===== src/rtl/pagamento_pkg.sv =====
// Shared definitions for the coin-payment unit: state encoding, PAGAR verdict codes
// and coin unit values (1 unit = R$0.25).
package pagamento_pkg;

    typedef enum logic [2:0] {
        ST_IDLE     = 3'd0,
        ST_COLETA   = 3'd1,
        ST_AVALIA   = 3'd2,
        ST_APROVADO = 3'd3,
        ST_RECUSADO = 3'd4,
        ST_DEVOLVE  = 3'd5
    } estado_t;

    localparam logic [1:0] PAG_NADA = 2'b00;
    localparam logic [1:0] PAG_ERRO = 2'b01;
    localparam logic [1:0] PAG_OK   = 2'b11;

    localparam logic [2:0] MOEDA_025_U = 3'd1;
    localparam logic [2:0] MOEDA_050_U = 3'd2;
    localparam logic [2:0] MOEDA_100_U = 3'd4;

    // Value of a single-coin edge vector; zero for no coin or several at once.
    function automatic logic [2:0] valor_moeda(input logic [2:0] bordas);
        case (bordas)
            3'b001:  return MOEDA_025_U;
            3'b010:  return MOEDA_050_U;
            3'b100:  return MOEDA_100_U;
            default: return 3'd0;
        endcase
    endfunction

endpackage


===== src/rtl/pagamento_moedas_if.sv =====
// Signal bundle between the main coffee-machine FSM (master) and the payment unit (slave).
interface pagamento_moedas_if #(
    parameter int CREDIT_W = 8
);
    logic                ENABLE;
    logic [1:0]          SELECAO;
    logic [2:0]          COIN;
    logic                BOTAO_CONFIRMA;
    logic [1:0]          PAGAR;
    logic [CREDIT_W-1:0] CREDITO;
    logic [CREDIT_W-1:0] TROCO;
    logic                TROCO_VALIDO;
    logic                COIN_REJEITA;

    modport master (
        output ENABLE, SELECAO, COIN, BOTAO_CONFIRMA,
        input  PAGAR, CREDITO, TROCO, TROCO_VALIDO, COIN_REJEITA
    );

    modport slave (
        input  ENABLE, SELECAO, COIN, BOTAO_CONFIRMA,
        output PAGAR, CREDITO, TROCO, TROCO_VALIDO, COIN_REJEITA
    );
endinterface


===== src/rtl/detector_borda.sv =====
// N-bit rising-edge detector; o_borda is a registered one-cycle pulse per 0->1 input change,
// so a held level is reported only once.
module detector_borda #(
    parameter int N = 1
) (
    input  logic         clk,
    input  logic         srst,
    input  logic [N-1:0] i_sinal,
    output logic [N-1:0] o_borda
);
    logic [N-1:0] r_prev;
    logic [N-1:0] r_borda;
    logic [N-1:0] w_sobe;

    for (genvar gi = 0; gi < N; gi++) begin : g_bit
        assign w_sobe[gi] = i_sinal[gi] & ~r_prev[gi];
    end

    always_ff @(posedge clk) begin
        if (srst) begin
            r_prev  <= '0;
            r_borda <= '0;
        end else begin
            r_prev  <= i_sinal;
            r_borda <= w_sobe;
        end
    end

    assign o_borda = r_borda;
endmodule


===== src/rtl/pagamento_moedas.sv =====
// Coin-payment unit: accumulates credit while ENABLE is high, evaluates it against the
// price latched on entry, and reports the PAGAR verdict, change/refund and rejected coins.
module pagamento_moedas
    import pagamento_pkg::*;
#(
    parameter int CREDIT_W   = 8,
    parameter int MAX_CREDIT = 40,
    parameter int PRICE_0    = 6,
    parameter int PRICE_1    = 8,
    parameter int PRICE_2    = 10,
    parameter int PRICE_3    = 12
) (
    input  logic               CLK,
    input  logic               RST,
    pagamento_moedas_if.slave  bus
);
    if (MAX_CREDIT + 4 >= (1 << CREDIT_W)) begin : g_erro_largura
        $error("MAX_CREDIT + 4 does not fit in CREDIT_W bits");
    end

    estado_t             r_estado;
    logic [1:0]          r_pagar;
    logic [CREDIT_W-1:0] r_credito;
    logic [CREDIT_W-1:0] r_preco;
    logic [CREDIT_W-1:0] r_troco;
    logic                r_troco_valido;
    logic                r_coin_rejeita;

    logic [2:0]          w_coin_borda;
    logic [0:0]          w_conf_borda;
    logic                w_coin_any;
    logic                w_coin_um;
    logic [2:0]          w_valor;
    logic [CREDIT_W-1:0] w_soma;
    logic                w_cabe;
    logic [CREDIT_W-1:0] w_preco_sel;

    detector_borda #(.N(3)) u_borda_moeda (
        .clk     (CLK),
        .srst    (RST),
        .i_sinal (bus.COIN),
        .o_borda (w_coin_borda)
    );

    detector_borda #(.N(1)) u_borda_confirma (
        .clk     (CLK),
        .srst    (RST),
        .i_sinal (bus.BOTAO_CONFIRMA),
        .o_borda (w_conf_borda)
    );

    assign w_coin_any = |w_coin_borda;
    assign w_coin_um  = $onehot(w_coin_borda);
    assign w_valor    = valor_moeda(w_coin_borda);
    assign w_soma     = r_credito + CREDIT_W'(w_valor);
    assign w_cabe     = (w_soma <= CREDIT_W'(MAX_CREDIT));

    always_comb begin
        w_preco_sel = CREDIT_W'(PRICE_0);
        case (bus.SELECAO)
            2'd1:    w_preco_sel = CREDIT_W'(PRICE_1);
            2'd2:    w_preco_sel = CREDIT_W'(PRICE_2);
            2'd3:    w_preco_sel = CREDIT_W'(PRICE_3);
            default: w_preco_sel = CREDIT_W'(PRICE_0);
        endcase
    end

    always_ff @(posedge CLK) begin
        if (RST) begin
            r_estado       <= ST_IDLE;
            r_pagar        <= PAG_NADA;
            r_credito      <= '0;
            r_preco        <= '0;
            r_troco        <= '0;
            r_troco_valido <= 1'b0;
            r_coin_rejeita <= 1'b0;
        end else begin
            r_troco_valido <= 1'b0;
            r_coin_rejeita <= 1'b0;

            // Coins are only accepted while collecting; anything else is bounced back.
            if (r_estado != ST_COLETA && w_coin_any) begin
                r_coin_rejeita <= 1'b1;
            end

            case (r_estado)
                ST_IDLE: begin
                    r_pagar <= PAG_NADA;
                    if (bus.ENABLE) begin
                        r_estado  <= ST_COLETA;
                        r_preco   <= w_preco_sel;
                        r_credito <= '0;
                    end
                end

                ST_COLETA: begin
                    if (!bus.ENABLE) begin
                        r_estado <= ST_DEVOLVE;
                        if (w_coin_any) begin
                            r_coin_rejeita <= 1'b1;
                        end
                    end else begin
                        // A coin arriving with confirm is credited before evaluation.
                        if (w_coin_any) begin
                            if (w_coin_um && w_cabe) begin
                                r_credito <= w_soma;
                            end else begin
                                r_coin_rejeita <= 1'b1;
                            end
                        end
                        if (w_conf_borda[0]) begin
                            r_estado <= ST_AVALIA;
                        end
                    end
                end

                ST_AVALIA: begin
                    if (r_credito >= r_preco) begin
                        r_estado <= ST_APROVADO;
                        r_pagar  <= PAG_OK;
                        r_troco  <= r_credito - r_preco;
                    end else begin
                        r_estado <= ST_RECUSADO;
                        r_pagar  <= PAG_ERRO;
                        r_troco  <= r_credito;
                    end
                    r_troco_valido <= 1'b1;
                    r_credito      <= '0;
                end

                ST_APROVADO, ST_RECUSADO: begin
                    if (!bus.ENABLE) begin
                        r_estado <= ST_IDLE;
                        r_pagar  <= PAG_NADA;
                    end
                end

                ST_DEVOLVE: begin
                    if (r_credito != '0) begin
                        r_troco        <= r_credito;
                        r_troco_valido <= 1'b1;
                    end
                    r_credito <= '0;
                    r_estado  <= ST_IDLE;
                end

                default: begin
                    r_estado <= ST_IDLE;
                    r_pagar  <= PAG_NADA;
                end
            endcase
        end
    end

    assign bus.PAGAR        = r_pagar;
    assign bus.CREDITO      = r_credito;
    assign bus.TROCO        = r_troco;
    assign bus.TROCO_VALIDO = r_troco_valido;
    assign bus.COIN_REJEITA = r_coin_rejeita;
endmodule


===== src/flat_wrapper.sv =====
// flat-port wrapper written by rule: the top's interface ports become plain ports
module pagamento_moedas_flat import pagamento_pkg::*;
#(
    parameter int CREDIT_W   = 8,
    parameter int MAX_CREDIT = 40,
    parameter int PRICE_0    = 6,
    parameter int PRICE_1    = 8,
    parameter int PRICE_2    = 10,
    parameter int PRICE_3    = 12
)
  (CLK, RST, bus_ENABLE, bus_SELECAO, bus_COIN, bus_BOTAO_CONFIRMA, bus_PAGAR, bus_CREDITO, bus_TROCO, bus_TROCO_VALIDO, bus_COIN_REJEITA);
  pagamento_moedas_if #(.CREDIT_W(CREDIT_W)) bus_i ();
  input  logic CLK;
  input  logic RST;
  input wire logic [$bits(bus_i.ENABLE)-1:0] bus_ENABLE;
  input wire logic [$bits(bus_i.SELECAO)-1:0] bus_SELECAO;
  input wire logic [$bits(bus_i.COIN)-1:0] bus_COIN;
  input wire logic [$bits(bus_i.BOTAO_CONFIRMA)-1:0] bus_BOTAO_CONFIRMA;
  output wire logic [$bits(bus_i.PAGAR)-1:0] bus_PAGAR;
  output wire logic [$bits(bus_i.CREDITO)-1:0] bus_CREDITO;
  output wire logic [$bits(bus_i.TROCO)-1:0] bus_TROCO;
  output wire logic [$bits(bus_i.TROCO_VALIDO)-1:0] bus_TROCO_VALIDO;
  output wire logic [$bits(bus_i.COIN_REJEITA)-1:0] bus_COIN_REJEITA;
  assign bus_i.ENABLE = bus_ENABLE;
  assign bus_i.SELECAO = bus_SELECAO;
  assign bus_i.COIN = bus_COIN;
  assign bus_i.BOTAO_CONFIRMA = bus_BOTAO_CONFIRMA;
  assign bus_PAGAR = bus_i.PAGAR;
  assign bus_CREDITO = bus_i.CREDITO;
  assign bus_TROCO = bus_i.TROCO;
  assign bus_TROCO_VALIDO = bus_i.TROCO_VALIDO;
  assign bus_COIN_REJEITA = bus_i.COIN_REJEITA;
  pagamento_moedas #(.CREDIT_W(CREDIT_W), .MAX_CREDIT(MAX_CREDIT), .PRICE_0(PRICE_0), .PRICE_1(PRICE_1), .PRICE_2(PRICE_2), .PRICE_3(PRICE_3)) u_core (.CLK(CLK), .RST(RST), .bus(bus_i));
endmodule

===== config.mk =====
export PLATFORM = asap7
export DESIGN_NAME = pagamento_moedas_flat
export DESIGN_NICKNAME = d
export VERILOG_FILES = /design/src/rtl/pagamento_pkg.sv /design/src/rtl/pagamento_moedas_if.sv /design/src/rtl/detector_borda.sv /design/src/rtl/pagamento_moedas.sv /design/src/flat_wrapper.sv
export SDC_FILE = /design/constraint.sdc
export NUM_CORES = 1
export LEC_CHECK = 0
export BUFFER_PORTS_ARGS = -buffer_cell BUFx2_ASAP7_75t_R
export CORE_ASPECT_RATIO = 2
export CORE_UTILIZATION = 58
export CORNER = TC
export DETAILED_ROUTE_END_ITERATION = 10
export GPL_TIMING_DRIVEN = 0
export PLACE_DENSITY_LB_ADDON = 0.05
export SLEW_MARGIN = 10
export SYNTH_ARGS = -nofsm -noshare
export SYNTH_HDL_FRONTEND = slang
export SYNTH_SLANG_ARGS = --single-unit

===== constraint.sdc =====
# times in ps, capacitances in fF
create_clock -name CLK -period 390 [get_ports CLK]
set_input_delay 39 -clock CLK [delete_from_list [all_inputs] [get_ports CLK]]
set_output_delay 39 -clock CLK [all_outputs]
set_load 0.5 [all_outputs]

==> impl_metrics.env, run 1 <==
export IMPL_status="completed"
export IMPL_stdcell_area_sq_um=34.0
export IMPL_post_route_min_period_ps=370
export IMPL_syn_area_per_cell_sq_um=0.123
export IMPL_clock_sinks=34
export IMPL_path_class="reg -> reg"
export IMPL_ys_flop_type="DFFHQNx1"
export IMPL_dr_total_vias=2075
export IMPL_maxCapViolCount=0
export IMPL_async_reset_ff_share_pct=0
export IMPL_ant_nets=0
export IMPL_clock_latency_ps=52
export IMPL_gp_congestion=0.533
export IMPL_num_antenna_cells=0
export IMPL_ys_warn_count=1
export IMPL_place_area_sq_um=32.9
export IMPL_clk_path_buf_depth=2
export IMPL_whs_ps=16.8
export IMPL_avgRoutedWirePerCell_microns=1.49
export IMPL_p_leak_nw=32.1
export IMPL_core_area_sq_um=47.8
export IMPL_ys_ff_latch=34
export IMPL_finalSetupViolations=0
export IMPL_ctsResizeCount=0
export IMPL_htree_levels=2
export IMPL_cts_tree="built"
export IMPL_row_count=36
export IMPL_yosysUniqueCellTypes=38
export IMPL_fin_crit_sh_pct=94.8
export IMPL_post_cts_setup_buffers=0
export IMPL_m2Wirelength_microns=173
export IMPL_synth_area_leaders="DFFHQNx1 34%, OA21x2 5.7%, INVx1 5.0%, AND3x1 4.9%, AND2x2 4.2%"
export IMPL_slew_violations=0
export IMPL_start_util_pct=60.4
export IMPL_grt_pass1_vias=2035
export IMPL_vias_per_cell=6.01
export IMPL_p_per_area_mw_per_mm2=11800
export IMPL_drive_above_1_share_pct=44.3
export IMPL_cp_end_kind="flop"
export IMPL_fillers=277
export IMPL_rsz0062_at_grt="no"
export IMPL_worst_pin_slew_ps=87.7
export IMPL_mostFrequentLayoutCells="47 x BUFx2, 34 x DFFHQNx1, 33 x INVx1"
export IMPL_cp_start_kind="flop"
export IMPL_dp_hpwl_microns=409
export IMPL_netlist_instances=234
export IMPL_yosysSeqAreaShare_pct=34.4
export IMPL_vdd_drop_max_uv=5490
export IMPL_grt_pass1_wl_microns=860
export IMPL_worst_ep_required_time_ps=429
export IMPL_die_w_microns=6.99
export IMPL_synth_top_area_cell="DFFHQNx1"
export IMPL_port_buffers=27
export IMPL_drc_errors=0
export IMPL_grt_overflow=0
export IMPL_mostFrequentLayoutCell="BUFx2"
export IMPL_synth_top_area_share_pct=34.4
export IMPL_hold_class="in -> reg"
export IMPL_dieArea_sq_um=83.6
export IMPL_track_usage_pct=7.80
export IMPL_drt_iter0_drc=49
export IMPL_relSlewSlack_pct=72.6
export IMPL_area_delta_synth_final_pct=17.7
export IMPL_regToRegSetupSlack_ps=20
export IMPL_worst_slack_ps=20.3
export IMPL_top_layer="M5"
export IMPL_routed_wl_m4_microns=24
export IMPL_finClkSkew_ps=4.08
export IMPL_first_pass_iters=2
export IMPL_synth_area_sq_um=28.8
export IMPL_place_ws_ps=24.3
export IMPL_wl_m3_microns=300
export IMPL_cts_made_buffers=5
export IMPL_timing_fmax_mhz=2710
export IMPL_drt_wl_total_microns=513
export IMPL_path_clk_slew_ps=32
export IMPL_worstPathMaxFanout=10
export IMPL_hold_viol_final=0
export IMPL_tns_ps=0
export IMPL_boundaryPins=29
export IMPL_grt_max_degree=11
export IMPL_root_buffer="BUFx2"
export IMPL_arrival_ps=409
export IMPL_die_h_microns=12.0
export IMPL_fin_nets=283
export IMPL_syn_nets=245
-- logic make-up after synthesis --
group	Yosys count	synth area share, %
xor+xnor	6	3.34
fa+ha+maj	2	1.42
simple gates	76	24.8
flops	34	34.4
compound gates	62	24.2
buf+inv	54	11.9
-- flip-flops by register name, indices dropped and copies added (netlist names) --
signal and flops:
u_core.bus.PAGAR 2, u_core.r_preco 3, u_core.bus.COIN_REJEITA 1, u_core.bus.TROCO 8, u_core.u_borda_confirma.r_prev 1, u_core.u_borda_moeda.o_borda 3, u_core.r_estado 3, u_core.u_borda_moeda.r_prev 3
u_core.bus.TROCO_VALIDO 1, u_core.u_borda_confirma.o_borda 1, u_core.bus.CREDITO 8
-- worst paths after layout --
path | startpoint | depth (start not counted) | to
max | u_core.u_borda_moeda.o_borda[2]$_SDFF_PP0_ | 10 | u_core.bus.CREDITO[7]$_SDFFE_PP0P_
min | bus_COIN[0] | 3 | u_core.u_borda_moeda.o_borda[0]$_SDFF_PP0_
max reg2reg | u_core.u_borda_moeda.o_borda[2]$_SDFF_PP0_ | 10 | u_core.bus.CREDITO[7]$_SDFFE_PP0P_
min reg2reg | u_core.u_borda_moeda.r_prev[2]$_SDFF_PP0_ | 1 | u_core.u_borda_moeda.o_borda[2]$_SDFF_PP0_
-- power breakdown --
part           internal (W)   total, W  switching [W]
clock             0.0000309  0.0000655      0.0000346
combinational     0.0000935   0.000197       0.000104
sequential         0.000131   0.000138     0.00000724
-- Yosys cell counts (3+ instances only) --
| cell type | number |
|---|---|
| AO21x1 | 12 |
| OA21x2 | 16 |
| BUFx2 | 10 |
| OR3x1 | 8 |
| OA211x2 | 10 |
| AOI21x1 | 4 |
| NAND2x1 | 12 |
| INVx2 | 3 |
| XNOR2x2 | 4 |
| AND3x1 | 16 |
| DFFHQNx1 | 34 |
| AND2x2 | 14 |
| AND4x1 | 9 |
| NOR2x1 | 7 |
| BUFx6f | 4 |
| AO21x2 | 7 |
| INVx1 | 33 |
| OAI22x1 | 4 |
-- what timing repair did --
item	in CTS	in global routing
hold buffers	1	3
setup endpoints to repair	0	0
endpoints found under the hold margin	1	4
-- through the flow --
stage / cells / util [%] / power [W]
final: 345 / 71.1 / 0.000401
after global routing: 345 / 71.1 / 0.000414
after CTS: 342 / 70.6 / 0.000401
after detailed placement: 333 / 68.9 / 0.000340
after global placement: 333 / 68.9 / 0.000338
after floorplan: 234 / - / 0.000312
-- routing by layer --
| metal | up-vias | GRT usage [%] |
|---|---|---|
| M4 | 26 | 1.88 |
| M3 | 96 | 18.7 |
| M7 | - | 0 |
| M6 | 0 | 0 |
| M1 | 858 | - |
| M5 | 0 | 2.56 |
| M2 | 1095 | 13.9 |
-- area by class of cell --
type / instances / area [sq um] / area share (%)
flip-flops and latches: 34 / 9.91 / 29.2
clock buffers: 8 / 0.758 / 2.23
inverters: 38 / 1.78 / 5.24
well taps: 72 / 2.10 / 6.18
multi-input cells: 146 / 15.5 / 45.6
repair buffers: 31 / 2.26 / 6.66
plain buffers: 16 / 1.66 / 4.89
-- critical path, cell delays in order, from the launching register on --
cell and delay (ps):
DFFHQNx1 79, INVx1 23, OA21x2 30, OA211x2 36
BUFx6f 22, AND3x2 23, OR4x1 44, AO21x2 35
BUFx12f 23, OR2x6 29, NOR2x2 9
(Power assumes the default switching activity.)
==> run 2, diff against run 1 <==
GPL_TIMING_DRIVEN = unset   (was 0)
==> run 2 against run 1 <==
  * Final cell count is 2.9% lower
  * Combinational power is 11% lower
  * Global-route usage is 0.17 points higher
  * Largest cell class unchanged
==> impl_metrics.env, run 2 (same netlist as run 1, synthesis figures left out) <==
export IMPL_boundaryPins=29
export IMPL_post_route_min_period_ps=369
export IMPL_p_per_area_mw_per_mm2=11800
export IMPL_tns_ps=0
export IMPL_die_w_microns=6.99
export IMPL_cp_end_kind="flop"
export IMPL_drc_errors=0
export IMPL_relSlewSlack_pct=69.5
export IMPL_root_buffer="BUFx2"
export IMPL_ant_nets=0
export IMPL_power_share_combinational_pct=45.4
export IMPL_slew_violations=0
export IMPL_die_h_microns=12.0
export IMPL_fin_cells=335
export IMPL_path_class="reg -> reg"
export IMPL_path_clk_slew_ps=30
export IMPL_regToRegSetupSlack_ps=21
export IMPL_htree_levels=2
export IMPL_rsz0062_at_grt="no"
export IMPL_clock_latency_ps=53
export IMPL_finalSetupViolations=0
export IMPL_grt_use_m2_pct=13.6
export IMPL_status="completed"
export IMPL_cts_tree="built"
export IMPL_avgRoutedWirePerCell_microns=1.56
export IMPL_track_usage_pct=7.98
export IMPL_dieArea_sq_um=83.6
export IMPL_drt_iter0_drc=38
export IMPL_vias_per_cell=5.96
export IMPL_grt_pass1_vias=1997
export IMPL_fin_nets=273
export IMPL_core_area_sq_um=47.8
export IMPL_start_util_pct=60.4
export IMPL_mostFrequentLayoutCell="BUFx2"
export IMPL_worst_ep_required_time_ps=430
export IMPL_worst_slack_ps=21.3
export IMPL_grt_max_degree=22
export IMPL_vdd_drop_max_uv=5450
export IMPL_whs_ps=17.3
export IMPL_num_antenna_cells=0
export IMPL_power_w=0.000387
export IMPL_grtUsagem3_pct=19.0
export IMPL_p_int_w=0.000244
export IMPL_dpl_cell_count=323
export IMPL_switching_share_pct=36.9
export IMPL_hold_class="in -> reg"
export IMPL_cts_made_buffers=5
export IMPL_post_cts_setup_buffers=0
export IMPL_maxCapViolCount=0
export IMPL_switching_power_w=0.000143
export IMPL_dp_hpwl_microns=409
export IMPL_worstPathMaxFanout=12
export IMPL_p_clk_share_pct=16.8
export IMPL_top_usage_layer="M3"
export IMPL_hold_viol_final=0
export IMPL_place_ws_ps=26.2
export IMPL_cp_start_kind="flop"
export IMPL_clk_path_buf_depth=2
export IMPL_mostFrequentLayoutCells="38 x BUFx2, 34 x DFFHQNx1, 33 x INVx1"
export IMPL_row_count=36
export IMPL_worst_pin_slew_ps=97.6
export IMPL_grt_overflow=0
export IMPL_dr_total_vias=1998
export IMPL_grtUsagem4_pct=2.27
export IMPL_fin_crit_sh_pct=94.5
export IMPL_sequentialPowerShare_pct=37.8
export IMPL_p_leak_nw=30.1
export IMPL_drive_above_1_share_pct=42.2
export IMPL_grt_pass1_wl_microns=862
export IMPL_gp_congestion=0.534
export IMPL_port_buffers=28
export IMPL_first_pass_iters=2
export IMPL_r2r_cells=8
export IMPL_timing_fmax_mhz=2710
export IMPL_finClkSkew_ps=4.22
export IMPL_drt_wl_total_microns=521
export IMPL_worstHoldPathCells=3
export IMPL_arrival_ps=408
export IMPL_area_delta_synth_final_pct=13.8
export IMPL_clock_sinks=34
==> run 2: cell count changes in the layout (fill, tap and decap cells not counted) <==
cell / previous run / this run
BUFx12f: 1 / 0
BUFx6f: 4 / 0
BUFx3: 1 / 5
BUFx2: 47 / 38
==> run 2: repair_timing <==
action,in CTS,in global routing
gates resized for setup,0,0
setup endpoints to repair,0,0
hold endpoints to repair,4,0
hold buffers,4,0
==> run 2: final cells by class <==
type | count | area (sq um)
clock buffer | 8 | 0.758
fill | 289 | 15.0
inverter | 38 | 1.78
multi-input combinational | 146 | 15.5
sequential | 34 | 9.91
tap | 72 | 2.10
timing repair buffer | 37 | 2.77
==> run 2: critical path, cell delays in order, from the launching register on <==
cell      delay, ps
DFFHQNx1         82
INVx1            29
AO21x1           29
OA211x2          47
AND3x2           31
OR4x1            43
AO21x2           47
OR2x6            37
NOR2x2            9
==> run 2: worst paths after layout <==
kind	startpoint	end
hold / removal	bus_BOTAO_CONFIRMA	u_core.u_borda_confirma.o_borda$_SDFF_PP0_
setup / recovery	u_core.u_borda_moeda.o_borda[1]$_SDFF_PP0_	u_core.bus.CREDITO[6]$_SDFFE_PP0P_
setup reg to reg	u_core.u_borda_moeda.o_borda[1]$_SDFF_PP0_	u_core.bus.CREDITO[6]$_SDFFE_PP0P_
hold reg to reg	u_core.u_borda_confirma.r_prev$_SDFF_PP0_	u_core.u_borda_confirma.o_borda$_SDFF_PP0_
==> run 2: stage by stage <==
stage / cell area [sq um] / utilization (%)
final: 32.8 / 68.7
after floorplan: 28.8 / -
after global routing: 32.8 / 68.7
after CTS: 32.8 / 68.7
after global placement: 31.8 / 66.5
after detailed placement: 31.8 / 66.5
==> run 2: per-layer routing <==
layer  up-vias  wire, microns
M7           -              0
M3          70            307
M2        1067            169
M4          23             24
M5           0             20
M1         838              -
M6           0              0
==> run 2: power by group through the flow <==
stage / registers, W / logic [W] / clock network [W]
after floorplan: 0.000142 / 0.000169 / 0
after global placement: 0.000151 / 0.000173 / 0
after detailed placement: 0.000151 / 0.000174 / 0
after CTS: 0.000146 / 0.000175 / 0.0000658
after global routing: 0.000147 / 0.000184 / 0.0000686
final: 0.000146 / 0.000176 / 0.0000650
==> run 3, diff against run 2 <==
CORE_UTILIZATION = 62   (was 58)
SKIP_CTS_REPAIR_TIMING = 1   (was unset)
clock period = 428 ps   (was 390 ps; I/O delays follow)
==> run 3 against run 2 <==
  * Total power down 9.7%
  * Via count down 0.20%
  * Sequential share of layout area up 0.57 points
  * First-iteration DRC count down 37%
  * Highest routed layer unchanged
==> impl_metrics.env, run 3 (same netlist as run 1, synthesis figures left out) <==
export IMPL_status="completed"
export IMPL_clock_latency_ps=51
export IMPL_grt_pass1_vias=1972
export IMPL_rsz0062_at_grt="no"
export IMPL_grt_pass1_wl_microns=806
export IMPL_slew_violations=0
export IMPL_switching_power_w=0.000129
export IMPL_cts_made_buffers=5
export IMPL_p_per_area_mw_per_mm2=10800
export IMPL_grt_overflow=0
export IMPL_area_delta_synth_final_pct=11.6
export IMPL_row_count=35
export IMPL_cts_tree="built"
export IMPL_fin_crit_sh_pct=85.6
export IMPL_worst_ep_required_time_ps=467
export IMPL_routed_wl_m4_microns=35
export IMPL_m2Wirelength_microns=140
export IMPL_cp_start_kind="flop"
export IMPL_drc_errors=0
export IMPL_cp_end_kind="flop"
export IMPL_maxCapViolCount=0
export IMPL_finClkSkew_ps=4.40
export IMPL_worstPathMaxFanout=12
export IMPL_hold_viol_final=0
export IMPL_drt_wl_total_microns=491
export IMPL_avgRoutedWirePerCell_microns=1.51
export IMPL_p_leak_nw=29.2
export IMPL_grt_max_degree=22
export IMPL_power_share_combinational_pct=43.9
export IMPL_core_area_sq_um=44.9
export IMPL_vias_per_cell=6.12
export IMPL_tns_ps=0
export IMPL_clock_sinks=34
export IMPL_relSlewSlack_pct=69.8
export IMPL_sequentialPowerShare_pct=39.2
export IMPL_fin_nets=266
export IMPL_die_w_microns=6.82
export IMPL_fin_util_pct=71.7
export IMPL_track_usage_pct=8.14
export IMPL_vdd_drop_max_uv=3430
export IMPL_boundaryPins=29
export IMPL_mostFrequentLayoutCells="34 x BUFx2, 34 x DFFHQNx1, 33 x INVx1"
export IMPL_start_util_pct=64.2
export IMPL_die_h_microns=11.6
export IMPL_clk_path_buf_depth=2
export IMPL_p_int_w=0.000220
export IMPL_path_clk_slew_ps=30
export IMPL_worst_pin_slew_ps=96.7
export IMPL_gp_congestion=0.548
export IMPL_p_clk_share_pct=16.9
export IMPL_timing_fmax_mhz=2730
export IMPL_htree_levels=2
export IMPL_hold_class="in -> reg"
export IMPL_arrival_ps=406
export IMPL_dr_total_vias=1994
export IMPL_dpl_cell_count=318
export IMPL_port_buffers=28
export IMPL_finalSetupViolations=0
export IMPL_fin_cells=326
export IMPL_drt_iter0_drc=24
export IMPL_first_pass_iters=2
export IMPL_switching_share_pct=37.0
export IMPL_post_route_min_period_ps=366
export IMPL_dp_hpwl_microns=397
export IMPL_num_antenna_cells=0
export IMPL_path_class="reg -> reg"
export IMPL_wl_m3_microns=286
export IMPL_dieArea_sq_um=79.4
export IMPL_drive_above_1_share_pct=40.6
export IMPL_root_buffer="BUFx2"
export IMPL_ant_nets=0
[run 3: cell types whose count changed in the layout (fill, tap and decap cells not counted), sizes merged]
cell | previous run | this run
BUF | 45 | 38
[run 3: power by group through the flow]
stage / clock network, W / logic [W] / registers (W)
final: 0.0000590 / 0.000153 / 0.000137
after global routing: 0.0000617 / 0.000160 / 0.000138
after CTS: 0.0000592 / 0.000153 / 0.000137
after detailed placement: 0 / 0.000152 / 0.000141
after global placement: 0 / 0.000152 / 0.000141
after floorplan: 0 / 0.000154 / 0.000130
[run 3: path summary, 6_finish.rpt]
path | start | slack (ps) | cells after the start | end
worst min-delay path | bus_COIN[1] | 5 | 2 | u_core.u_borda_moeda.o_borda[1]$_SDFF_PP0_
worst max-delay path | u_core.u_borda_moeda.o_borda[1]$_SDFF_PP0_ | 62 | 8 | u_core.bus.CREDITO[6]$_SDFFE_PP0P_
worst min register to register | u_core.u_borda_moeda.r_prev[2]$_SDFF_PP0_ | 49 | 1 | u_core.u_borda_moeda.o_borda[2]$_SDFF_PP0_
worst max register to register | u_core.u_borda_moeda.o_borda[1]$_SDFF_PP0_ | 62 | 8 | u_core.bus.CREDITO[6]$_SDFFE_PP0P_
[run 3: worst max-delay path, cell delays in order (launching register included)]
cell      delay (ps)
DFFHQNx1          82
INVx1             28
AO21x1            29
OA211x2           46
AND3x2            30
OR4x1             43
AO21x2            47
OR2x6             37
NOR2x2             9
[run 3: final cells by class]
| type | count | area (sq um) |
|---|---|---|
| clock buffers | 8 | 0.758 |
| flip-flops and latches | 34 | 9.91 |
| multi-input cells | 146 | 15.5 |
| well taps | 70 | 2.04 |
| repair buffers | 30 | 2.22 |
| fillers | 262 | 12.7 |
| inverters | 38 | 1.78 |
[run 3: per-layer routing]
| layer | vias up | part of all wire, % | GRT usage (%) |
|---|---|---|---|
| M4 | 24 | 7.1 | 2.85 |
| M5 | 0 | 5.7 | 3.76 |
| M6 | 0 | 0 | 0 |
| M1 | 825 | - | - |
| M2 | 1045 | 29 | 12.6 |
| M3 | 100 | 58 | 19.4 |
| M7 | - | 0 | 0 |
[run 3: through the flow]
step | area [sq um] | total power [W] | hold WS, ps | worst slack [ps]
5_1_grt | 32.2 | 0.000360 | 2.76 | 53.7
4_1_cts | 32.2 | 0.000349 | 4.54 | 63.9
3_5_place_dp | 31.4 | 0.000294 | 49.1 | 63.9
2_1_floorplan | 28.8 | 0.000284 | 46.1 | 79.7
3_3_place_gp | 31.4 | 0.000293 | 49.1 | 69.2
6_report | 32.2 | 0.000349 | 5.14 | 61.5
